**src/rtl/ahb_bus_arbiter.sv**
```systemverilog
// AHB bus arbiter: round-robin grant of the shared address/data bus with
// fixed-length burst protection, undefined-length INCR hold, locked-sequence
// hold and default-master parking. Grant is registered; the address-phase
// owner (hmaster) follows one hready cycle later and the data-phase owner
// (hmasterData) one further hready cycle after that.
`timescale 1ns/1ps

module ahb_bus_arbiter #(
  parameter int NUM_MASTERS    = 4,
  parameter int HMASTER_WIDTH  = (NUM_MASTERS == 1) ? 1 : $clog2(NUM_MASTERS),
  parameter int DEFAULT_MASTER = 0
) (
  input  logic                     hclk,
  input  logic                     hreset,
  input  logic [NUM_MASTERS-1:0]   hbusreq,
  input  logic [NUM_MASTERS-1:0]   hlock,
  input  logic [1:0]               htrans,
  input  logic [2:0]               hburst,
  input  logic                     hready,
  output logic [NUM_MASTERS-1:0]   hgrant,
  output logic [HMASTER_WIDTH-1:0] hmaster,
  output logic [HMASTER_WIDTH-1:0] hmasterData,
  output logic                     hmastlock
);

  typedef enum logic [1:0] {
    ST_PARK   = 2'd0,
    ST_OWNED  = 2'd1,
    ST_BURST  = 2'd2,
    ST_LOCKED = 2'd3
  } state_e;

  localparam logic [1:0] TR_IDLE   = 2'b00;
  localparam logic [1:0] TR_NONSEQ = 2'b10;
  localparam logic [1:0] TR_SEQ    = 2'b11;

  localparam logic [HMASTER_WIDTH-1:0] DEF_ID    = HMASTER_WIDTH'(DEFAULT_MASTER);
  localparam logic [NUM_MASTERS-1:0]   DEF_GRANT = NUM_MASTERS'(1) << DEFAULT_MASTER;

  // Beats in a fixed-length burst; SINGLE and INCR are not counted.
  function automatic logic [4:0] burst_len(input logic [2:0] b);
    case (b)
      3'b010, 3'b011: burst_len = 5'd4;
      3'b100, 3'b101: burst_len = 5'd8;
      3'b110, 3'b111: burst_len = 5'd16;
      default:        burst_len = 5'd0;
    endcase
  endfunction

  state_e                   state_q, state_d;
  logic [3:0]               beats_q, beats_d;
  logic [HMASTER_WIDTH-1:0] rr_q, rr_d;
  logic [HMASTER_WIDTH-1:0] grant_id_q, grant_id_d;
  logic [NUM_MASTERS-1:0]   hgrant_q, hgrant_d;
  logic [HMASTER_WIDTH-1:0] hmaster_q, hmaster_d;
  logic [HMASTER_WIDTH-1:0] hmaster_data_q, hmaster_data_d;
  logic                     hmastlock_q, hmastlock_d;

  logic [4:0]               len;
  logic [4:0]               len_m1;
  logic                     acc_ns, acc_seq, addr_free;
  logic                     owner_req, owner_lock;
  logic                     handover, step;
  logic                     start_lock, start_burst;
  logic                     arb_ok;
  logic                     rr_found;
  logic [HMASTER_WIDTH-1:0] rr_winner;

  assign len         = burst_len(hburst);
  assign len_m1      = len - 5'd1;
  assign acc_ns      = hready && (htrans == TR_NONSEQ);
  assign acc_seq     = hready && (htrans == TR_SEQ);
  assign addr_free   = (htrans == TR_IDLE) || (htrans == TR_NONSEQ);
  assign owner_req   = hbusreq[hmaster_q];
  assign owner_lock  = hlock[hmaster_q];
  // While the new grantee has not yet taken the address phase, htrans still
  // belongs to the outgoing owner, so neither arbitration nor counting runs.
  assign handover    = (grant_id_q != hmaster_q);
  assign step        = hready && !handover;
  assign start_lock  = acc_ns && owner_lock;
  assign start_burst = acc_ns && (len != 5'd0);

  // Round-robin search from rr_q+1; the last winner comes up last.
  always_comb begin
    // NOTE: every variable written here gets a default first, so no path
    // leaves it unassigned and no latch is inferred.
    rr_found  = 1'b0;
    rr_winner = DEF_ID;
    for (int i = 1; i <= NUM_MASTERS; i++) begin
      if (!rr_found && hbusreq[(int'(rr_q) + i) % NUM_MASTERS]) begin
        rr_found  = 1'b1;
        rr_winner = HMASTER_WIDTH'((int'(rr_q) + i) % NUM_MASTERS);
      end
    end
  end

  // Decide whether the bus may be handed on at this edge.
  always_comb begin
    arb_ok = 1'b0;
    case (state_q)
      ST_PARK:   arb_ok = step && !start_lock && !start_burst;
      ST_OWNED:  arb_ok = step && !start_lock && !start_burst &&
                          (addr_free || !owner_req);
      ST_BURST:  arb_ok = step && acc_seq && (beats_q == 4'd1);
      ST_LOCKED: arb_ok = step && !owner_lock && addr_free &&
                          (beats_q == 4'd0) && !start_burst;
      default:   arb_ok = 1'b0;
    endcase
  end

  // Next-state, beat counter, grant and owner tracking.
  always_comb begin
    state_d        = state_q;
    beats_d        = beats_q;
    rr_d           = rr_q;
    grant_id_d     = grant_id_q;
    hgrant_d       = hgrant_q;
    hmaster_d      = hmaster_q;
    hmaster_data_d = hmaster_data_q;

    if (hready) begin
      hmaster_d      = grant_id_q;
      hmaster_data_d = hmaster_q;
    end

    if (step) begin
      if (start_burst) begin
        beats_d = len_m1[3:0];
      end else if (acc_seq && (beats_q != 4'd0)) begin
        beats_d = beats_q - 4'd1;
      end

      if (arb_ok) begin
        if (rr_found) begin
          grant_id_d = rr_winner;
          hgrant_d   = NUM_MASTERS'(1) << rr_winner;
          rr_d       = rr_winner;
          state_d    = ST_OWNED;
        end else begin
          grant_id_d = DEF_ID;
          hgrant_d   = DEF_GRANT;
          state_d    = ST_PARK;
        end
      end else if (start_lock) begin
        state_d = ST_LOCKED;
      end else if (start_burst) begin
        state_d = ST_BURST;
      end
    end

    hmastlock_d = (state_d == ST_LOCKED);
  end

  // State registers with asynchronous reset to the parked default master.
  always_ff @(posedge hclk or posedge hreset) begin
    // NOTE: all state is reset here because the reset values are visible
    // bus outputs; sequential state uses non-blocking assignment only.
    if (hreset) begin
      state_q        <= ST_PARK;
      beats_q        <= 4'd0;
      rr_q           <= DEF_ID;
      grant_id_q     <= DEF_ID;
      hgrant_q       <= DEF_GRANT;
      hmaster_q      <= DEF_ID;
      hmaster_data_q <= DEF_ID;
      hmastlock_q    <= 1'b0;
    end else begin
      state_q        <= state_d;
      beats_q        <= beats_d;
      rr_q           <= rr_d;
      grant_id_q     <= grant_id_d;
      hgrant_q       <= hgrant_d;
      hmaster_q      <= hmaster_d;
      hmaster_data_q <= hmaster_data_d;
      hmastlock_q    <= hmastlock_d;
    end
  end

  assign hgrant      = hgrant_q;
  assign hmaster     = hmaster_q;
  assign hmasterData = hmaster_data_q;
  assign hmastlock   = hmastlock_q;

endmodule

```
**config.mk**
```make
export PLATFORM = asap7
export DESIGN_NAME = ahb_bus_arbiter
export DESIGN_NICKNAME = d
export VERILOG_FILES = /design/src/rtl/ahb_bus_arbiter.sv
export SDC_FILE = /design/constraint.sdc
export NUM_CORES = 1
export LEC_CHECK = 0
export ABC_AREA = 1
export BUFFER_PORTS_ARGS = -buffer_cell BUFx2_ASAP7_75t_R
export CAP_MARGIN = 5
export CORE_MARGIN = 1.2
export CORE_UTILIZATION = 25
export CORNER = BC
export CTS_BUF_LIST = BUFx8_ASAP7_75t_R
export CTS_CLUSTER_SIZE = 12
export DETAILED_ROUTE_END_ITERATION = 10
export MAX_ROUTING_LAYER = M5
export PLACE_DENSITY = 0.52
export SLEW_MARGIN = 20
export SYNTH_ARGS = -nofsm -noshare
export SYNTH_HDL_FRONTEND = slang
export SYNTH_SLANG_ARGS = --single-unit
```
**constraint.sdc**
```tcl
# times in ps, capacitances in fF
create_clock -name hclk -period 222 [get_ports hclk]
set_clock_uncertainty 10 [all_clocks]
set_input_delay 11.1 -clock hclk [delete_from_list [all_inputs] [get_ports hclk]]
set_output_delay 11.1 -clock hclk [all_outputs]
set_load 2 [all_outputs]
```
**asap7_excerpts/config.mk**
```make
# Some lines of asap7/config.mk
# The design's config.mk overrides what is set with ?=.
export DONT_USE_CELLS          = *x1p*_ASAP7* *xp*_ASAP7*
export DONT_USE_CELLS          += SDF* ICG*
export MIN_ROUTING_LAYER       ?= M2
export MIN_CLK_ROUTING_LAYER   ?= M4
export MAX_ROUTING_LAYER       ?= M7
```
**asap7_excerpts/tech.lef**
```lef
# Some lines of asap7/lef/asap7_tech_1x_201209.lef
LAYER M1
  TYPE ROUTING ;
  DIRECTION VERTICAL ;
  PITCH 0.036 ;
  WIDTH 0.018 ;
END M1
LAYER M2
  TYPE ROUTING ;
  DIRECTION HORIZONTAL ;
  WIDTH 0.018 ;
  PITCH 0.045 0.036 ;
END M2
LAYER M3
  TYPE ROUTING ;
  DIRECTION VERTICAL ;
  PITCH 0.036 ;
  WIDTH 0.018 ;
END M3
LAYER M4
  TYPE ROUTING ;
  DIRECTION HORIZONTAL ;
  PITCH 0.048 ;
  WIDTH 0.024 ;
END M4
LAYER M5
  TYPE ROUTING ;
  DIRECTION VERTICAL ;
  PITCH 0.048 ;
  WIDTH 0.024 ;
END M5
LAYER M6
  TYPE ROUTING ;
  DIRECTION HORIZONTAL ;
  PITCH 0.064 ;
  WIDTH 0.032 ;
END M6
LAYER M7
  TYPE ROUTING ;
  DIRECTION VERTICAL ;
  PITCH 0.064 ;
  WIDTH 0.032 ;
  TYPE ROUTING ;
  DIRECTION VERTICAL ;
END M7
# Some lines of asap7/lef/asap7sc7p5t_28_R_1x_220121a.lef
SITE asap7sc7p5t
  CLASS CORE ;
  SIZE 0.054 BY 0.270 ;
END asap7sc7p5t
```
**asap7_excerpts/setRC.tcl**
```tcl
# Some lines of asap7/setRC.tcl
# kohm/um and fF/um, for estimates until the routed wires are extracted.
set_layer_rc -layer M2 -resistance 4.62311E-02 -capacitance 1.84542E-01
set_layer_rc -layer M3 -resistance 3.63251E-02 -capacitance 1.53955E-01
set_layer_rc -layer M4 -resistance 2.03083E-02 -capacitance 1.89434E-01
set_layer_rc -layer M5 -resistance 1.93005E-02 -capacitance 1.71593E-01
set_layer_rc -layer M6 -resistance 1.18619E-02 -capacitance 1.76146E-01
set_layer_rc -layer M7 -resistance 1.25311E-02 -capacitance 1.47030E-01
set_wire_rc -signal -resistance 3.23151E-02 -capacitance 1.73323E-01
set_wire_rc -clock -resistance 5.13971E-02 -capacitance 1.44549E-01
```
**asap7_excerpts/cells.lib**
```liberty
/* An excerpt, not the whole library; the values are those that the flow read. It holds, for a
   selection of cell families, the type with the most total area after synthesis of run 1. Some
   cells of the worst setup path after layout of run 1 are included. Some of that path's arcs have
   their delay table, in full. Where several tables fit an arc's edges, the slowest sets its delay;
   tables that set no delay on this path are left out. The other tables are samples, cut to their
   first index points. All files have the units and conditions of the first. Other cells, attributes
   and tables are omitted. */
/* asap7/lib/NLDM/asap7sc7p5t_AO_RVT_FF_nldm_211120.lib.gz */
library (asap7sc7p5t_AO_RVT_FF_nldm_211120) {
  delay_model : table_lookup;
  capacitive_load_unit (1,ff);
  leakage_power_unit : "1pW";
  time_unit : "1ps";
  voltage_unit : "1V";
  input_threshold_pct_fall : 50;
  input_threshold_pct_rise : 50;
  nom_temperature : 0;
  nom_voltage : 0.77;
  output_threshold_pct_fall : 50;
  output_threshold_pct_rise : 50;
  slew_lower_threshold_pct_fall : 10;
  slew_lower_threshold_pct_rise : 10;
  slew_upper_threshold_pct_fall : 90;
  slew_upper_threshold_pct_rise : 90;
  operating_conditions (PVT_0P77V_0C) {
    process : 1;
    temperature : 0;
    voltage : 0.77;
  }
  lu_table_template (delay_template_7x7_x1) {
    variable_1 : input_net_transition;
    variable_2 : total_output_net_capacitance;
  }
  cell (AOI21x1_ASAP7_75t_R) {
    area : 0.11664;
    pin (Y) {
      direction : output;
      function : "(!A1 * !B) + (!A2 * !B)";
      timing () {
        related_pin : "B";
        timing_sense : negative_unate;
        timing_type : combinational;
        when : "(A1 * !A2)";
        cell_fall (delay_template_7x7_x1) {
          index_1 ("5, 10, 20, 40, 80, 160, 320");
          index_2 ("0.36, 0.72, 1.44, 2.88, 5.76, 11.52, 23.04");
          values ( \
            "4.49521, 5.20291, 6.55455, 9.24786, 14.3432, 24.3733, 44.3596", \
            "5.55736, 6.48864, 8.12205, 10.7903, 15.9704, 26.0171, 45.893", \
            "6.92996, 8.177, 10.2935, 13.6661, 19.081, 29.1646, 49.1058", \
            "8.7669, 10.3678, 13.1575, 17.6704, 24.6527, 35.6503, 55.5246", \
            "11.2195, 13.2521, 16.8531, 22.5878, 32.0359, 46.455, 68.7293", \
            "14.1036, 16.7391, 21.3972, 29.1406, 41.4509, 60.7632, 90.0763", \
            "16.8282, 20.3894, 26.6167, 36.9627, 53.321, 79.154, 118.192" \
          );
        }
      }
    }
    pin (A1) {
      direction : input;
      capacitance : 1.23979;
      rise_capacitance : 1.22328;
      fall_capacitance : 1.23979;
    }
    pin (A2) {
      direction : input;
      capacitance : 1.08977;
      rise_capacitance : 1.08884;
      fall_capacitance : 1.08977;
    }
    pin (B) {
      direction : input;
      capacitance : 1.24162;
      rise_capacitance : 1.24162;
      fall_capacitance : 1.23913;
    }
  }
}
/* asap7/lib/NLDM/asap7sc7p5t_INVBUF_RVT_FF_nldm_220122.lib.gz */
library (asap7sc7p5t_INVBUF_RVT_FF_nldm_211120) {
  lu_table_template (delay_template_7x7_x1) {
    variable_1 : input_net_transition;
    variable_2 : total_output_net_capacitance;
  }
  cell (BUFx6f_ASAP7_75t_R) {
    area : 0.1458;
    pin (Y) {
      direction : output;
      function : "A";
      timing () {
        related_pin : "A";
        timing_sense : positive_unate;
        timing_type : combinational;
        cell_rise (delay_template_7x7_x1) {
          index_1 ("5, 10, 20, 40, 80, 160, 320");
          index_2 ("2.88, 5.76, 11.52, 23.04, 46.08, 92.16, 184.32");
          values ( \
            "11.1796, 12.8783, 15.8158, 21.211, 31.6714, 52.4367, 93.878", \
            "12.7552, 14.4453, 17.3573, 22.7503, 33.1754, 54.0266, 95.4381", \
            "15.2904, 17.0001, 19.9247, 25.3504, 35.7968, 56.5456, 97.9057", \
            "18.7636, 20.5212, 23.5191, 28.9429, 39.4394, 60.216, 101.649", \
            "23.2679, 25.1298, 28.2278, 33.6601, 44.03, 64.9119, 106.453", \
            "28.7549, 30.8306, 34.1025, 39.6278, 50.11, 70.8639, 112.367", \
            "34.8474, 37.2272, 40.9109, 46.8083, 57.3144, 77.7961, 119.399" \
          );
        }
      }
    }
    pin (A) {
      direction : input;
      capacitance : 1.33316;
      rise_capacitance : 1.33316;
      fall_capacitance : 1.32962;
    }
  }
}
/* asap7/lib/NLDM/asap7sc7p5t_OA_RVT_FF_nldm_211120.lib.gz */
library (asap7sc7p5t_OA_RVT_FF_nldm_211120) {
  lu_table_template (delay_template_7x7_x1) {
    variable_1 : input_net_transition;
    variable_2 : total_output_net_capacitance;
  }
  cell (OAI21x1_ASAP7_75t_R) {
    area : 0.11664;
    leakage_power () {
      value : 91.5746;
    }
    pin (Y) {
      direction : output;
      function : "(!A1 * !A2) + (!B)";
      timing () {
        related_pin : "B";
        timing_sense : negative_unate;
        timing_type : combinational;
        when : "(!A1 * A2)";
        cell_rise (delay_template_7x7_x1) {
          index_1 ("5, 10, 20, 40, 80, 160, 320");
          index_2 ("0.72, 1.44, 2.88, 5.76, 11.52, 23.04, 46.08");
          values ( \
            "4.5153, 5.54415, 7.57303, 11.4357, 19.1459, 34.3898, 64.7947", \
            "5.77036, 7.0775, 9.24196, 13.1404, 20.8487, 36.113, 66.6582", \
            "7.50921, 9.28714, 12.1151, 16.6274, 24.3531, 39.5391, 69.91", \
            "9.86958, 12.2873, 16.1448, 22.1334, 31.2917, 46.626, 77.0045", \
            "13.2078, 16.3835, 21.5228, 29.6533, 41.9807, 60.5372, 91.1939", \
            "17.9193, 22.0923, 29.0096, 39.9201, 56.6237, 81.5074, 118.539", \
            "24.5461, 30.0234, 39.1347, 53.7712, 76.0547, 110.118, 159.793" \
          );
        }
      }
    }
    pin (A1) {
      direction : input;
      capacitance : 1.23921;
      rise_capacitance : 1.23921;
      fall_capacitance : 1.22492;
    }
    pin (A2) {
      direction : input;
      capacitance : 1.07892;
      rise_capacitance : 1.07761;
      fall_capacitance : 1.07892;
    }
    pin (B) {
      direction : input;
      capacitance : 1.37889;
      rise_capacitance : 1.37827;
      fall_capacitance : 1.37889;
    }
  }
}
/* asap7/lib/NLDM/asap7sc7p5t_SIMPLE_RVT_FF_nldm_211120.lib.gz */
library (asap7sc7p5t_SIMPLE_RVT_FF_nldm_250407) {
  power_lut_template (power_template_7x7) {
    variable_1 : input_transition_time;
    variable_2 : total_output_net_capacitance;
  }
  cell (NAND2x1_ASAP7_75t_R) {
    area : 0.08748;
    cell_leakage_power : 73.0228;
    leakage_power () {
      value : 73.0228;
    }
    pin (Y) {
      direction : output;
      function : "(!A) + (!B)";
      internal_power () {
        related_pin : "B";
        rise_power (power_template_7x7) {
          index_1 ("5, 10");
          index_2 ("0.72, 1.44");
          values ( \
            "0.258992, 0.283162", \
            "0.236216, 0.257186" \
          );
        }
      }
    }
    pin (A) {
      direction : input;
      capacitance : 1.07898;
      rise_capacitance : 1.07898;
      fall_capacitance : 1.04531;
    }
    pin (B) {
      direction : input;
      capacitance : 1.08055;
      rise_capacitance : 1.07894;
      fall_capacitance : 1.08055;
    }
  }
  cell (NOR2x1_ASAP7_75t_R) {
    area : 0.08748;
    cell_leakage_power : 45.8729;
    leakage_power () {
      value : 45.8729;
    }
    pin (Y) {
      direction : output;
      function : "(!A * !B)";
    }
    pin (A) {
      direction : input;
      capacitance : 1.08944;
      rise_capacitance : 1.05275;
      fall_capacitance : 1.08944;
    }
    pin (B) {
      direction : input;
      capacitance : 1.10419;
      rise_capacitance : 1.10419;
      fall_capacitance : 1.10223;
    }
  }
}
/* asap7/lib/NLDM/asap7sc7p5t_SEQ_RVT_FF_nldm_220123.lib */
library (asap7sc7p5t_SEQ_RVT_FF_nldm_220123) {
  power_lut_template (passive_power_template_7x1) {
    variable_1 : input_transition_time;
  }
  cell (DFFASRHQNx1_ASAP7_75t_R) {
    area : 0.37908;
    leakage_power () {
      value : 190.671;
    }
    pin (QN) {
      direction : output;
      function : "IQN";
    }
    pin (CLK) {
      direction : input;
      capacitance : 0.503152;
      rise_capacitance : 0.503152;
      fall_capacitance : 0.502958;
      internal_power () {
        when : "(!D * !RESETN * !SETN * !QN)";
        rise_power (passive_power_template_7x1) {
          index_1 ("5, 10");
          values ( \
            "0.3345, 0.32966" \
          );
        }
      }
    }
    pin (D) {
      direction : input;
      capacitance : 0.623429;
      rise_capacitance : 0.623429;
      fall_capacitance : 0.620511;
    }
    pin (RESETN) {
      direction : input;
      capacitance : 0.802909;
      rise_capacitance : 0.802909;
      fall_capacitance : 0.800303;
    }
    pin (SETN) {
      direction : input;
      capacitance : 1.16446;
      rise_capacitance : 1.16211;
      fall_capacitance : 1.16446;
    }
    ff (IQN,IQNN) {
      clear : "!SETN";
      clocked_on : "CLK";
      next_state : "!D";
      preset : "!RESETN";
    }
  }
}
```
# Yosys cells after proc, flatten, opt, wreduce, memory -nomap -nowiden
# Index checks and enable logic that the tools add are counted.
[word_totals] reg_bits=19 inputBits=16 output_inout_bits=9 elab_cells=117
[op_classes] add_sub_neg=6 order_cmp=5 eq_ne=14 shifts=1 n_mux=35 bitwise=4 n_reduce_logical=44
[op_table] cell="$logic_and 1x1->1" count=18
[op_table] cell="$mux 2" count=9
[op_table] cell="$lt 3x4->1 const B" count=4
[op_table] cell="$mux 1" count=15
[op_table] cell="$pmux 5 s3" count=1
[op_table] cell="$reduce_or 2->1" count=7
[op_table] cell="$bmux 1 s2" count=6
[op_table] cell="$eq 3x3->1 const B" count=4
[op_table] cell="$mux 4" count=3
[op_table] cell="$eq 2x2->1 const B" count=5
[op_table] cell="$logic_not 1->1" count=8
[op_table] cell="$sub 4x1->4 const B" count=2
[op_table] cell="$eq 3x2->1 const B" count=2
[op_table] cell="$reduce_bool 5->1" count=1
[op_table] cell="$add 2x1->2 const B" count=2
[op_table] cell="$add 2x2->2 const B" count=2
[op_table] cell="$and 1x1->1 const A" count=4
[op_table] cell="$eq 4x1->1 const B" count=1
[op_table] cell="$logic_not 2->1" count=2
[op_table] cell="$logic_not 4->1" count=1
[op_table] cell="$pmux 1 s4" count=1
[op_table] cell="$reduce_and 2->1" count=2
[op_table] cell="$reduce_bool 4->1" count=1
[op_table] cell="$shl 1x2->4 const A" count=1
[op_table] cell="6 further kinds" count=7

# Depth between registers and ports, before layout
# Gate-level depths: netlist of run 1.
[depth] depth_word=20 mapped_depth=12 depth_no_buf=11

# Worst setup path after synthesis of run 1
# Ideal clock, no wire load.
[synth_path] kind="register to register" start="register beats_q[0]" end="register grant_id_q[0]" setup_ps=15.0 arrival_ps=187.1 t_required_ps=197.0 path_slack_ps=10.0 path_stages_with_launch=11 path_buffers=1 period_less_slack_ps=212.0 path_cell_list="DFFASRHQNx1 -> NAND2x1 -> NOR2x1 -> NAND2x1 -> NOR2x1 -> NAND2x1 -> AOI21x1 -> NAND2x1 -> BUFx4f -> NAND2x1 -> NAND2x1"
[synth_between] elab_chain_cells=5 elab_cells_between_ends=7 cone_classes="1 x eq/ne; 1 x mux; 5 x reduce/logical"
[synth_lines] element="from (decl)" line="51" source="logic [3:0] beats_q, beats_d;"
[synth_lines] element="from (signal assigned)" line="169" source="beats_q <= beats_d;"
[synth_lines] element="$logic_not 4->1" line="106" source="(beats_q == 4'd0) && !start_burst;"
[synth_lines] element="$logic_and 1x1->1" line="105" source="ST_LOCKED: arb_ok = step && !owner_lock && addr_free &&"
[synth_lines] element="$logic_and 1x1->1" line="106"
[synth_lines] element="$pmux 1 s4 *" line="100" source="case (state_q)"
[synth_lines] element="$reduce_and 2->1 (no line) *"
[synth_lines] element="to (signal assigned)" line="171" source="grant_id_q <= grant_id_d;"
[synth_lines] element="to (decl)" line="53" source="logic [HMASTER_WIDTH-1:0] grant_id_q, grant_id_d;"
# Every way passes the cells marked *; elsewhere a longest branch is shown, timed or not.
# A chain may end at the register's enable or synchronous reset.

# Final worst setup path of run 1
[layout_path] start="register hmaster_q[0] (netlist: hmaster[0])" end="register hgrant_q[3] (netlist: hgrant[3])"
[layout_between] elab_chain_cells=9 elab_cells_between_ends=23 cone_classes="1 x eq/ne; 5 x mux; 17 x reduce/logical"
[layout_lines] element="from (decl)" line="55" source="logic [HMASTER_WIDTH-1:0] hmaster_q, hmaster_d;"
[layout_lines] element="from (signal assigned)" line="173" source="hmaster_q <= hmaster_d;"
[layout_lines] element="$bmux 1 s2 / $ne 2x2->1 (equally long branches)" line="75, 78"
[layout_lines] element="$mux 1 (implied by the code) / $logic_not 1->1 (equally long branches)" line="75, 79"
[layout_lines] element="$logic_not 1->1 (tied with other cells)" line="105"
[layout_lines] element="$logic_and 1x1->1 / $logic_not 1->1 (equally long branches)" line="105, 101, 102"
[layout_lines] element="$logic_and 1x1->1, on equally long branches (2 in a row)" line="105, 101, 102"
[layout_lines] element="$logic_and 1x1->1, on equally long branches" line="106, 102"
[layout_lines] element="$pmux 1 s4" line="100"
[layout_lines] element="$reduce_and 2->1 (no line) *"
[layout_lines] element="to (signal assigned)" line="172" source="hgrant_q <= hgrant_d;"
[layout_lines] element="to (decl)" line="54" source="logic [NUM_MASTERS-1:0] hgrant_q, hgrant_d;"
# Every way passes the cells marked *; elsewhere a longest branch is shown, timed or not. The select of a mux whose other input is x is not followed.

# Cells and area after synthesis of run 1, for the excerpt's cell types
[synth_cells_by_type] cell_type="DFFASRHQNx1" count=19 total_area_um2=7.203
[synth_cells_by_type] cell_type="NAND2x1" count=40 total_area_um2=3.499
[synth_cells_by_type] cell_type="OAI21x1" count=29 total_area_um2=3.383
[synth_cells_by_type] cell_type="NOR2x1" count=32 total_area_um2=2.799
[synth_cells_by_type] cell_type="AOI21x1" count=10 total_area_um2=1.166
[synth_cells_by_type] cell_type="BUFx6f" count=2 total_area_um2=0.292
[synth_cells_by_type] cell_type="types not in the excerpt (25)" count=101 total_area_um2=9.156
[synth_cells_by_type] cell_type="total" count=233 total_area_um2=27.498

# Cell delays on the worst setup path of the routed design of run 1
# Loads are pin plus wire capacitance. Wire resistance can move a delay away from a plain table lookup.
[layout_launch] kind="register to register" launch_clock_arrival_ps=34.1
[layout_arcs] cell_type="DFFASRHQNx1" pins="CLK -> QN" edges="rise -> rise" wire_delay_in_ps=0.0 input_slew_ps=12.3 output_load_fF=1.34 cell_delay_ps=42.1
[layout_arcs] cell_type="BUFx6f" pins="A -> Y" edges="rise -> rise" wire_delay_in_ps=0.0 input_slew_ps=17.6 output_load_fF=9.35 cell_delay_ps=17.8
[layout_arcs] cell_type="BUFx6f" pins="A -> Y" edges="rise -> rise" wire_delay_in_ps=1.0 input_slew_ps=14.0 output_load_fF=4.25 cell_delay_ps=14.4
[layout_arcs] cell_type="XNOR2x2" pins="B -> Y" edges="rise -> fall" wire_delay_in_ps=0.5 input_slew_ps=8.1 output_load_fF=1.53 cell_delay_ps=25.4
[layout_arcs] cell_type="NAND3x1" pins="A -> Y" edges="fall -> rise" wire_delay_in_ps=0.1 input_slew_ps=8.9 output_load_fF=2.72 cell_delay_ps=14.0
[layout_arcs] cell_type="AOI21x1" pins="B -> Y" edges="rise -> fall" wire_delay_in_ps=0.2 input_slew_ps=30.4 output_load_fF=3.01 cell_delay_ps=15.8
[layout_arcs] cell_type="NAND2x1" pins="A -> Y" edges="fall -> rise" wire_delay_in_ps=0.7 input_slew_ps=20.4 output_load_fF=3.54 cell_delay_ps=20.5
[layout_arcs] cell_type="BUFx6f" pins="A -> Y" edges="rise -> rise" wire_delay_in_ps=0.5 input_slew_ps=28.1 output_load_fF=10.13 cell_delay_ps=19.9
[layout_arcs] cell_type="NAND2x1" pins="B -> Y" edges="rise -> fall" wire_delay_in_ps=2.0 input_slew_ps=16.2 output_load_fF=1.43 cell_delay_ps=9.1
[layout_arcs] cell_type="OAI21x1" pins="B -> Y" edges="fall -> rise" wire_delay_in_ps=0.1 input_slew_ps=11.7 output_load_fF=0.69 cell_delay_ps=6.0
[layout_capture] arrival_ps=224.4 t_required_ps=232.5 path_slack_ps=8.2

==> qor.txt, run 1 <==
Core region area -> 107 um^2
Wire length on M4 -> 28 um
Final period util -> 0.963
Area of the mapped netlist -> 27.5 um^2
Gr ovfl total -> 0
Leak -> 19.1 nW
Fillers -> 540
Crit path kind -> flop to flop
Vias per cell -> 5.15
GPL Wtd Cong -> 0.549
Achievable Freq -> 4680 MHz
Fin. Hold Viols -> 0
IO Pins -> 25
Req. time, crit path -> 233 ps
Nets -> 319
Clk sink count -> 19
Post-route cell area -> 34.9 um^2
Yosys reg bits -> 19
Largest net degree at the start of global routing -> 20
PortBufs -> 23
Initial DRC count -> 25
Final WL -> 507 um
Most frequent cells in the layout -> NAND2x1 (39), INVx1 (36), NOR2x1 (32), OAI21x1 (29), BUFx2 (27)
Pins Over Slew Limit -> 0
Worst-margin pin slew -> 47.3 ps
CTS HTree Levels -> 1
CTS tree -> done
Ys Warns -> 1
DIE HEIGHT -> 12.9 um
Critical path's top delay family -> buffers and inverters
Slowest stage delay, CP -> 42 ps
Layout cell share with drive strength beyond 1 -> 0.298
CP max FO -> 8
Cells after synthesis -> 233
Min-Delay Path Class -> input port to flop
Tmin final -> 214 ps
Die ar. -> 166 um^2
First drt pass iteration count -> 3
Vias in the first global route -> 1896
DIE WIDTH -> 12.9 um
Diodes inserted -> 0
Routed WL per cell -> 1.34 um
Avg Inst Size Synth -> 0.118 um^2
Row cnt -> 38
Global-route wire length before repair -> 859 um
CTS buffer count -> 3
M3 wire len -> 257 um
Cell area power density -> 39300 nW/um^2
Maxcap violations -> 0
Detailed Place HPWL -> 418 um
Area grow syn2layout -> 26.8%
Buf/Inv on CP -> 3
Most common cell after layout, fill and taps aside -> NAND2x1
Crit-path cells -> BUFx6f -> BUFx6f -> XNOR2x2 -> NAND3x1 -> AOI21x1 -> NAND2x1 -> BUFx6f -> NAND2x1 -> OAI21x1
Peak VDD IR -> 8.48 mV
Reg clk slew, reported paths -> 12 ps
Most common cell on crit path -> BUFx6f
CP max-delay cell -> DFFASRHQNx1
Routed Antenna Nets -> 0
Placed Area -> 32.8 um^2
Root Driver -> BUFx8
DRC -> 0
Cell variety after synth -> 31
Worst setup EP type -> flop
RSZ-0062 raised after global routing -> no
Starting Density -> 0.257
DR vias -> 1948
Setup-failing EPs final -> 0
Max_slew headroom -> 0.852
Clock Latency Late Sink -> 34 ps
Clock buffer depth -> 2
Wl on M2 -> 209 um
Post-synthesis sequential area ratio -> 0.262
Setup crit start kind -> flop
Arr. time, crit path -> 224 ps
Status -> completed
Top Layer Used -> M5
Global-route usage over all layers -> 0.0509
Setup TNS Final -> 0 ps
==> area by class of cell <==
cell class | instances | area [um^2] | area share
tap | 76 | 2.22 | 0.0635
clock inverter | 1 | 0.0583 | 0.00167
inverter | 43 | 2.11 | 0.0606
timing repair buffer | 54 | 4.62 | 0.133
clock buffer | 3 | 0.525 | 0.0151
sequential | 19 | 7.20 | 0.207
tie | 19 | 0.831 | 0.0238
multi-input combinational | 163 | 17.3 | 0.496
==> path summary, 6_finish.rpt <==
kind,from,end,slack (ps),cells past startpoint
min in group asynchronous,hreset,hgrant[1]$_DFFE_PP0P_,11,5
hold reg to reg,grant_id_q[1]$_DFFE_PP0P_,grant_id_q[1]$_DFFE_PP0P_,33,1
setup / recovery,hmaster[0]$_DFFE_PP0P_,hgrant[3]$_DFFE_PP0P_,8,9
hold / removal,hburst[1],beats_q[3]$_DFFE_PP0P_,4,4
max in group asynchronous,hreset,hgrant[0]$_DFFE_PP1P_,167,5
setup reg to reg,hmaster[0]$_DFFE_PP0P_,hgrant[3]$_DFFE_PP0P_,8,9
==> metrics by stage <==
stage	hold slack, ps	std cells	util	setup slack, ps	total power [W]
global placement	22.4	358	0.306	1.99	0.00120
CTS	3.23	371	0.319	0.600	0.00134
floorplan	13.0	251	-	9.98	0.00107
detailed placement	22.6	358	0.306	0.219	0.00120
finish	4.15	378	0.326	8.19	0.00137
global route	4.81	378	0.326	0.0651	0.00144
==> kinds of logic (layout without fill, tap and decap cells) <==
family,count (synthesis),in the layout,share of synthesized area
compound gates,53,53,0.215
simple gates,105,105,0.383
other cells,1,19,0.00159
flops,19,19,0.262
buf+inv,50,101,0.109
xor+xnor,5,5,0.0297
==> power breakdown <==
group / switching [W] / total [W] / internal (W)
combinational: 0.000588 / 0.00101 / 0.000424
clock: 0.0000458 / 0.000109 / 0.0000628
sequential: 0.0000473 / 0.000250 / 0.000203
total: 0.000681 / 0.00137 / 0.000690
==> worst min-delay path, cell delays in order <==
cell,delay [ps]
BUFx2,12
AND3x1,12
AO21x1,12
AO21x1,14
==> per-layer routing <==
metal | global-route usage | vias to the layer above
M1 | - | 835
M2 | 0.0850 | 1047
M3 | 0.0827 | 51
M4 | 0.0147 | 15
M5 | 0.00645 | 0
M6 | - | 0
M7 | - | -
==> synthesized netlist by cell type, drive strengths merged <==
cell / number / area share
TIEHI: 1 / 0.0016
AND3: 6 / 0.019
NAND3: 5 / 0.029
NOR3: 2 / 0.012
BUF: 7 / 0.033
XOR2: 1 / 0.0058
AOI21: 10 / 0.042
AND2: 4 / 0.013
DFFASRHQN: 19 / 0.26
AOI211: 1 / 0.0064
INV: 43 / 0.076
NOR2: 36 / 0.12
AND4: 1 / 0.0037
NAND2: 50 / 0.18
AO21: 11 / 0.035
OA21: 1 / 0.0037
AO32: 1 / 0.0042
OR2: 1 / 0.0032
XNOR2: 4 / 0.024
OAI21: 29 / 0.12
==> what timing repair did <==
action | 4_1_cts | 5_1_grt
hold buffers | 4 | 0
cloned | 0 | 0
setup endpoints to repair | 5 | 8
pin swaps | 2 | 10
setup buffers | 5 | 7
hold endpoints to repair | 24 | 0
resized for setup | 0 | 2
==> state kept, by name, summed over array words and instances, names as in the netlist <==
signal,cells
beats_q,4
grant_id_q,2
hgrant,4
hmaster,2
hmasterData,2
hmastlock,1
rr_q,2
state_q,2
No activity file was read; power rests on OpenSTA's default activity.
==> run 2: changes to the inputs <==
==> constraint.sdc (replaced) <==
# times in ps, capacitances in fF
create_clock -name hclk -period 209 [get_ports hclk]
set_clock_uncertainty 10 [all_clocks]
set_input_delay 10.45 -clock hclk [delete_from_list [all_inputs] [get_ports hclk]]
set_output_delay 10.45 -clock hclk [all_outputs]
set_load 2 [all_outputs]
==> qor.txt, run 2 (synthesized netlist as in run 1, its figures left out) <==
Placed Area -> 35.1 um^2 (was 32.8 um^2)
Reg clk slew, reported paths -> 12 ps (about the same)
Clock power share -> 0.069 (was 0.079)
Maxcap violations -> 0 (unchanged)
Layout cell share with drive strength beyond 1 -> 0.397 (was 0.298)
Root Driver -> BUFx8 (unchanged)
First drt pass iteration count -> 2 (was 3)
Final WL -> 537 um (was 507 um)
Die ar. -> 166 um^2 (unchanged)
GPL Wtd Cong -> 0.546 (was 0.549)
R2R Setup Slk -> -3 ps (was 8 ps)
Peak VDD IR -> 9.54 mV (was 8.48 mV)
Comb pwr share -> 0.771 (was 0.738)
Tmin final -> 212 ps (was 214 ps)
Pins Over Slew Limit -> 0 (unchanged)
DRC -> 0 (unchanged)
Most common cell after layout, fill and taps aside -> BUFx3 (was NAND2x1)
CTS HTree Levels -> 1 (unchanged)
Vias in the first global route -> 2058 (was 1896)
Row cnt -> 38 (unchanged)
Hold Startpoint -> hready (was hburst[1])
RR Endpoint -> hgrant[0]$_DFFE_PP1P_ (was hgrant[3]$_DFFE_PP0P_)
Worst setup EP type -> flop (unchanged)
Clk sink count -> 19 (unchanged)
Reg power frac -> 0.160 (was 0.183)
Largest net degree at the start of global routing -> 20 (unchanged)
Cell area power density -> 43300 nW/um^2 (was 39300 nW/um^2)
Max_slew headroom -> 0.592 (was 0.852)
Initial DRC count -> 21 (was 25)
Leak -> 23.0 nW (was 19.1 nW)
Global-route usage over all layers -> 0.0541 (was 0.0509)
Worst-case reg-to-reg path depth -> 11 (was 9)
Dpl cells -> 383 (was 358)
Vias per cell -> 5.18 (was 5.15)
Req. time, crit path -> 220 ps (was 233 ps)
IO Pins -> 25 (unchanged)
Clock Latency Late Sink -> 35 ps (was 34 ps)
Min-Delay Path Class -> input port to flop (unchanged)
Internal power -> 0.000884 W (was 0.000690 W)
Diodes inserted -> 0 (unchanged)
DR vias -> 2127 (was 1948)
Global-route wire length before repair -> 920 um (was 859 um)
Setup-failing EPs final -> 5 (was 0)
Core region area -> 107 um^2 (unchanged)
Fin. Hold Viols -> 0 (unchanged)
WHS Endpoint -> beats_q[2]$_DFFE_PP0P_ (was beats_q[3]$_DFFE_PP0P_)
Post-route cell area -> 38.5 um^2 (was 34.9 um^2)
DIE HEIGHT -> 12.9 um (unchanged)
Status -> complete, but fails checks (was completed)
Clock buffer depth -> 2 (unchanged)
Fin worst setup slack -> -2.61 ps (was 8.19 ps)
Detailed Place HPWL -> 429 um (was 418 um)
Achievable Freq -> 4730 MHz (was 4680 MHz)
Sw frac -> 0.470 (was 0.497)
CTS buffer count -> 3 (unchanged)
Setup crit start kind -> flop (unchanged)
Failing checks -> setup timing
Final period util -> 1.01 (was 0.963)
CTS tree -> done (unchanged)
Total net switching power -> 0.000783 W (was 0.000681 W)
Hold Path Stages -> 3 (was 4)
Most frequent cells in the layout -> BUFx3 (56), INVx1 (35), NOR2x1 (31), NAND2x1 (31), OAI21x1 (29) (was NAND2x1 (39), INVx1 (36), NOR2x1 (32), OAI21x1 (29), BUFx2 (27))
R2r startpoint -> hmaster[0]$_DFFE_PP0P_ (unchanged)
Nets -> 352 (was 319)
Worst-margin pin slew -> 130 ps (was 47.3 ps)
DIE WIDTH -> 12.9 um (unchanged)
Fillers -> 572 (was 540)
Routed WL per cell -> 1.31 um (was 1.34 um)
Non-filler cells, final -> 411 (was 378)
CP max FO -> 8 (unchanged)
PortBufs -> 23 (unchanged)
Starting Density -> 0.257 (unchanged)
Area grow syn2layout -> 40.0% (was 26.8%)
Gr ovfl total -> 0 (unchanged)
Arr. time, crit path -> 223 ps (was 224 ps)
Routed Antenna Nets -> 0 (unchanged)
RSZ-0062 raised after global routing -> yes (was no)
Crit path kind -> flop to flop (unchanged)
[run 2: changes by cell type in the layout (fill, tap and decap cells not counted)]
cell     change
BUFx3       +34
NAND2x1      -8
NAND2x2      +8
BUFx2        -2
AND2x2       -1
AND2x4       +1
BUFx6f       +1
INVx1        -1
INVx2        +1
INVx3        -1
INVx6        +1
NOR2x1       -1
NOR2x2       +1
[run 2: metal layers]
layer,global-route usage,vias up,wire [um]
M5,0.00670,0,9
M2,0.0999,1161,239
M1,-,901,-
M3,0.0813,54,259
M4,0.0140,11,29
M7,-,-,0
M6,-,0,0
[run 2: metrics by stage]
step | setup TNS (ps) | hold WS, ps | setup slack, ps | power, W | util
after CTS | -7.24 | 2.03 | -1.22 | 0.00159 | 0.347
after floorplan | 0 | 12.4 | 0.0527 | 0.00114 | -
after global routing | -74.5 | 2.61 | -10.3 | 0.00174 | 0.360
final | -9.43 | 2.07 | -2.61 | 0.00167 | 0.360
after detailed placement | -20.2 | 33.8 | -3.52 | 0.00140 | 0.328
after global placement | -17.2 | 34.9 | -2.52 | 0.00139 | 0.328
[run 2: power groups by stage]
stage | sequential [W] | combinational, W | clock, W
after floorplan | 0.000267 | 0.000876 | 0
after global placement | 0.000269 | 0.00112 | 0
after detailed placement | 0.000269 | 0.00113 | 0
after CTS | 0.000268 | 0.00121 | 0.000119
after global routing | 0.000271 | 0.00135 | 0.000123
final | 0.000266 | 0.00129 | 0.000115
[run 2: worst max-delay path by stage]
stage,startpoint,to,slack (ps),cells past startpoint
2_1_floorplan,rr_q[0]$_DFFE_PP0P_,rr_q[0]$_DFFE_PP0P_,0.05,9
3_3_place_gp,rr_q[0]$_DFFE_PP0P_,rr_q[1]$_DFFE_PP0P_,-3,11
3_5_place_dp,rr_q[0]$_DFFE_PP0P_,grant_id_q[1]$_DFFE_PP0P_,-4,11
4_1_cts,rr_q[0]$_DFFE_PP0P_,grant_id_q[1]$_DFFE_PP0P_,-1,10
5_1_grt,hmaster[0]$_DFFE_PP0P_,hgrant[3]$_DFFE_PP0P_,-10,11
6_report,hmaster[0]$_DFFE_PP0P_,hgrant[0]$_DFFE_PP1P_,-3,11
[run 2: cell type report]
| cell class | instances | area, um^2 | area share |
|---|---|---|---|
| Sequential cell | 19 | 7.20 | 0.187 |
| Timing Repair Buffer | 87 | 7.60 | 0.197 |
| Tie cell | 19 | 0.831 | 0.0216 |
| Clock buffer | 3 | 0.525 | 0.0136 |
| Multi-Input combinational cell | 163 | 17.9 | 0.465 |
| Inverter | 43 | 2.17 | 0.0564 |
| Tap cell | 76 | 2.22 | 0.0576 |
| Clock inverter | 1 | 0.0583 | 0.00152 |
[run 2: timing repair]
item / 4_1_cts / 5_1_grt
endpoints found under the hold margin: 19 / 0
hold buffers: 2 / 0
endpoints found under the setup margin: 9 / 10
pin swaps: 12 / 24
resized for setup: 9 / 8
gates cloned: 1 / 0
setup buffers: 10 / 11
[run 2: worst max-delay path, cell delays in order (launching register included)]
cell	delay, ps
DFFASRHQNx1	45
BUFx6f	18
INVx6	8
NOR2x2	8
NOR2x1	10
NOR2x1	14
AOI21x1	11
OAI21x1	14
NAND2x1	14
BUFx6f	19
BUFx3	15
OAI21x1	8
==> run 3: changes to the inputs <==
--- a/config.mk
+++ b/config.mk
@@ -8,6 +8,8 @@
 export ABC_AREA = 1
 export BUFFER_PORTS_ARGS = -buffer_cell BUFx2_ASAP7_75t_R
 export CAP_MARGIN = 5
+export CELL_PAD_IN_SITES_DETAIL_PLACEMENT = 1
+export CELL_PAD_IN_SITES_GLOBAL_PLACEMENT = 2
 export CORE_MARGIN = 1.2
 export CORE_UTILIZATION = 25
 export CORNER = BC
@@ -15,7 +17,7 @@
 export CTS_CLUSTER_SIZE = 12
 export DETAILED_ROUTE_END_ITERATION = 10
 export MAX_ROUTING_LAYER = M5
-export PLACE_DENSITY = 0.52
+export PLACE_DENSITY = 0.68
 export SLEW_MARGIN = 20
 export SYNTH_ARGS = -nofsm -noshare
 export SYNTH_HDL_FRONTEND = slang
==> qor.txt, run 3 (synthesized netlist as in run 1, its figures left out) <==
Status -> complete, but fails checks (unchanged)
Failing checks -> setup timing (unchanged)
Routed Antenna Nets -> 0 (unchanged)
Diodes inserted -> 0 (unchanged)
Setup crit start kind -> flop (unchanged)
DRC -> 0 (unchanged)
Gr ovfl total -> 0 (unchanged)
Fin. Hold Viols -> 0 (unchanged)
Largest net degree at the start of global routing -> 20 (unchanged)
Clock buffer depth -> 2 (unchanged)
Post-route cell area -> 37.0 um^2 (was 38.5 um^2)
CTS tree -> done (unchanged)
Wire length on M4 -> 22 um (was 29 um)
Dpl cells -> 377 (was 383)
Vias in the first global route -> 2134 (was 2058)
CTS HTree Levels -> 1 (unchanged)
DR vias -> 2037 (was 2127)
Pins Over Slew Limit -> 0 (unchanged)
Reg clk slew, reported paths -> 12 ps (about the same)
Achievable Freq -> 4710 MHz (was 4730 MHz)
IO Pins -> 25 (unchanged)
M3 wire len -> 294 um (was 259 um)
RSZ-0062 raised after global routing -> yes (unchanged)
Arr. time, crit path -> 223 ps (about the same)
Initial DRC count -> 16 (was 21)
Global-route usage over all layers -> 0.0583 (was 0.0541)
Peak VDD IR -> 7.87 mV (was 9.54 mV)
Area grow syn2layout -> 34.5% (was 40.0%)
Setup-failing EPs final -> 6 (was 5)
CP max-delay cell -> DFFASRHQNx1 (unchanged)
Clock Latency Late Sink -> 34 ps (was 35 ps)
Tmin final -> 212 ps (about the same)
Setup slack at placement -> -3.93 ps (was -3.52 ps)
Placed Area -> 34.6 um^2 (was 35.1 um^2)
Starting Density -> 0.257 (unchanged)
Most frequent cells in the layout -> BUFx3 (41), INVx1 (36), NAND2x1 (35), NOR2x1 (30), OAI21x1 (29) (was BUFx3 (56), INVx1 (35), NOR2x1 (31), NAND2x1 (31), OAI21x1 (29))
Crit path kind -> flop to flop (unchanged)
Crit-path cells -> BUFx6f -> INVx6 -> NOR2x2 -> NOR2x1 -> NOR2x1 -> NAND2x1 -> AOI21x1 -> NAND2x1 -> BUFx3 -> OAI21x1 -> NAND2x1 (was BUFx6f -> INVx6 -> NOR2x2 -> NOR2x1 -> NOR2x1 -> AOI21x1 -> OAI21x1 -> NAND2x1 -> BUFx6f -> BUFx3 -> OAI21x1)
Critical path's top delay family -> simple AND/OR/NAND/NOR gates (was buffers and inverters)
Fillers -> 677 (was 572)
Setup TNS Final -> -16.4 ps (was -9.43 ps)
Core region area -> 107 um^2 (unchanged)
Worst setup EP type -> flop (unchanged)
Layout Utilization -> 0.346 (was 0.360)
Layout cell share with drive strength beyond 1 -> 0.358 (was 0.397)
Detailed Place HPWL -> 470 um (was 429 um)
Nets -> 338 (was 352)
Max_slew headroom -> 0.597 (was 0.592)
Cell area power density -> 42800 nW/um^2 (was 43300 nW/um^2)
Req. time, crit path -> 220 ps (about the same)
Global-route wire length before repair -> 970 um (was 920 um)
First drt pass iteration count -> 3 (was 2)
PortBufs -> 23 (unchanged)
CTS buffer count -> 3 (unchanged)
Root Driver -> BUFx8 (unchanged)
Leak -> 21.4 nW (was 23.0 nW)
GPL Wtd Cong -> 0.552 (was 0.546)
Buf/Inv on CP -> 3 (was 4)
Row cnt -> 38 (unchanged)
CP max FO -> 5 (was 8)
Min-Delay Path Class -> input port to flop (unchanged)
Non-filler cells, final -> 397 (was 411)
Final WL -> 583 um (was 537 um)
Slowest stage delay, CP -> 46 ps (was 45 ps)
Clk sink count -> 19 (unchanged)
Most common cell after layout, fill and taps aside -> BUFx3 (unchanged)
DIE WIDTH -> 12.9 um (unchanged)
Vias per cell -> 5.13 (was 5.18)
Maxcap violations -> 0 (unchanged)
Fin worst setup slack -> -3.34 ps (was -2.61 ps)
Routed WL per cell -> 1.47 um (was 1.31 um)
DIE HEIGHT -> 12.9 um (unchanged)
Most common cell on crit path -> NAND2x1
Final period util -> 1.02 (was 1.01)
Worst-margin pin slew -> 129 ps (was 130 ps)
Wl on M2 -> 256 um (was 239 um)
Die ar. -> 166 um^2 (unchanged)
==> run 3: cell types whose count changed in the layout (fill, tap and decap cells not counted), sizes merged <==
cell	before	now
BUF	90	76
==> run 3: power breakdown <==
| part | total [W] | switching (W) | internal, W |
|---|---|---|---|
| combinational | 0.00120 | 0.000671 | 0.000532 |
| sequential | 0.000265 | 0.0000494 | 0.000216 |
| clock | 0.000115 | 0.0000491 | 0.0000663 |
| total | 0.00158 | 0.000769 | 0.000814 |
==> run 3: final timing paths <==
| path | start | end | slack [ps] | depth (start not counted) |
|---|---|---|---|---|
| setup / recovery | hmaster[0]$_DFFE_PP0P_ | rr_q[0]$_DFFE_PP0P_ | -3 | 11 |
| hold / removal | hready | hmaster[0]$_DFFE_PP0P_ | 2 | 3 |
| setup reg to reg | hmaster[0]$_DFFE_PP0P_ | rr_q[0]$_DFFE_PP0P_ | -3 | 11 |
| hold reg to reg | hgrant[0]$_DFFE_PP1P_ | hgrant[0]$_DFFE_PP1P_ | 40 | 3 |
| max in group asynchronous | hreset | hgrant[0]$_DFFE_PP1P_ | 134 | 3 |
| min in group asynchronous | hreset | hgrant[1]$_DFFE_PP0P_ | 8 | 3 |
==> run 3: tightest hold or removal path, stage by stage <==
cell and delay (ps):
BUFx2 10, BUFx2 18, AO21x1 18
==> run 3: per-stage QoR <==
stage               hold WS, ps  power, W
CTS                        1.83   0.00156
detailed placement         27.5   0.00138
global route               2.58   0.00166
floorplan                  12.4   0.00114
global placement           26.9   0.00137
finish                     1.95   0.00158
==> run 3: cell type report <==
cell class,count,area (um^2),share of cell area
tie cells,19,0.831,0.0225
multi-input cells,163,17.7,0.479
repair buffers,73,6.28,0.170
clock inverters,1,0.0437,0.00118
inverters,43,2.16,0.0584
flip-flops and latches,19,7.20,0.195
well taps,76,2.22,0.0599
clock buffers,3,0.525,0.0142
==> run 3: timing repair <==
item,CTS,global route
setup endpoints to repair,8,11
hold endpoints to repair,5,0
setup buffers,8,3
pin swaps,16,16
gates resized for setup,4,8
gates cloned,2,0
hold buffers,3,0
==> run 3: per-layer routing <==
metal  up-vias  track usage  part of all wire
M1         873            -                 -
M2        1109        0.107              0.44
M3          41       0.0897              0.50
M4          14       0.0140             0.038
M5           0      0.00595             0.015
M6           0            -                 0
M7           -            -                 0
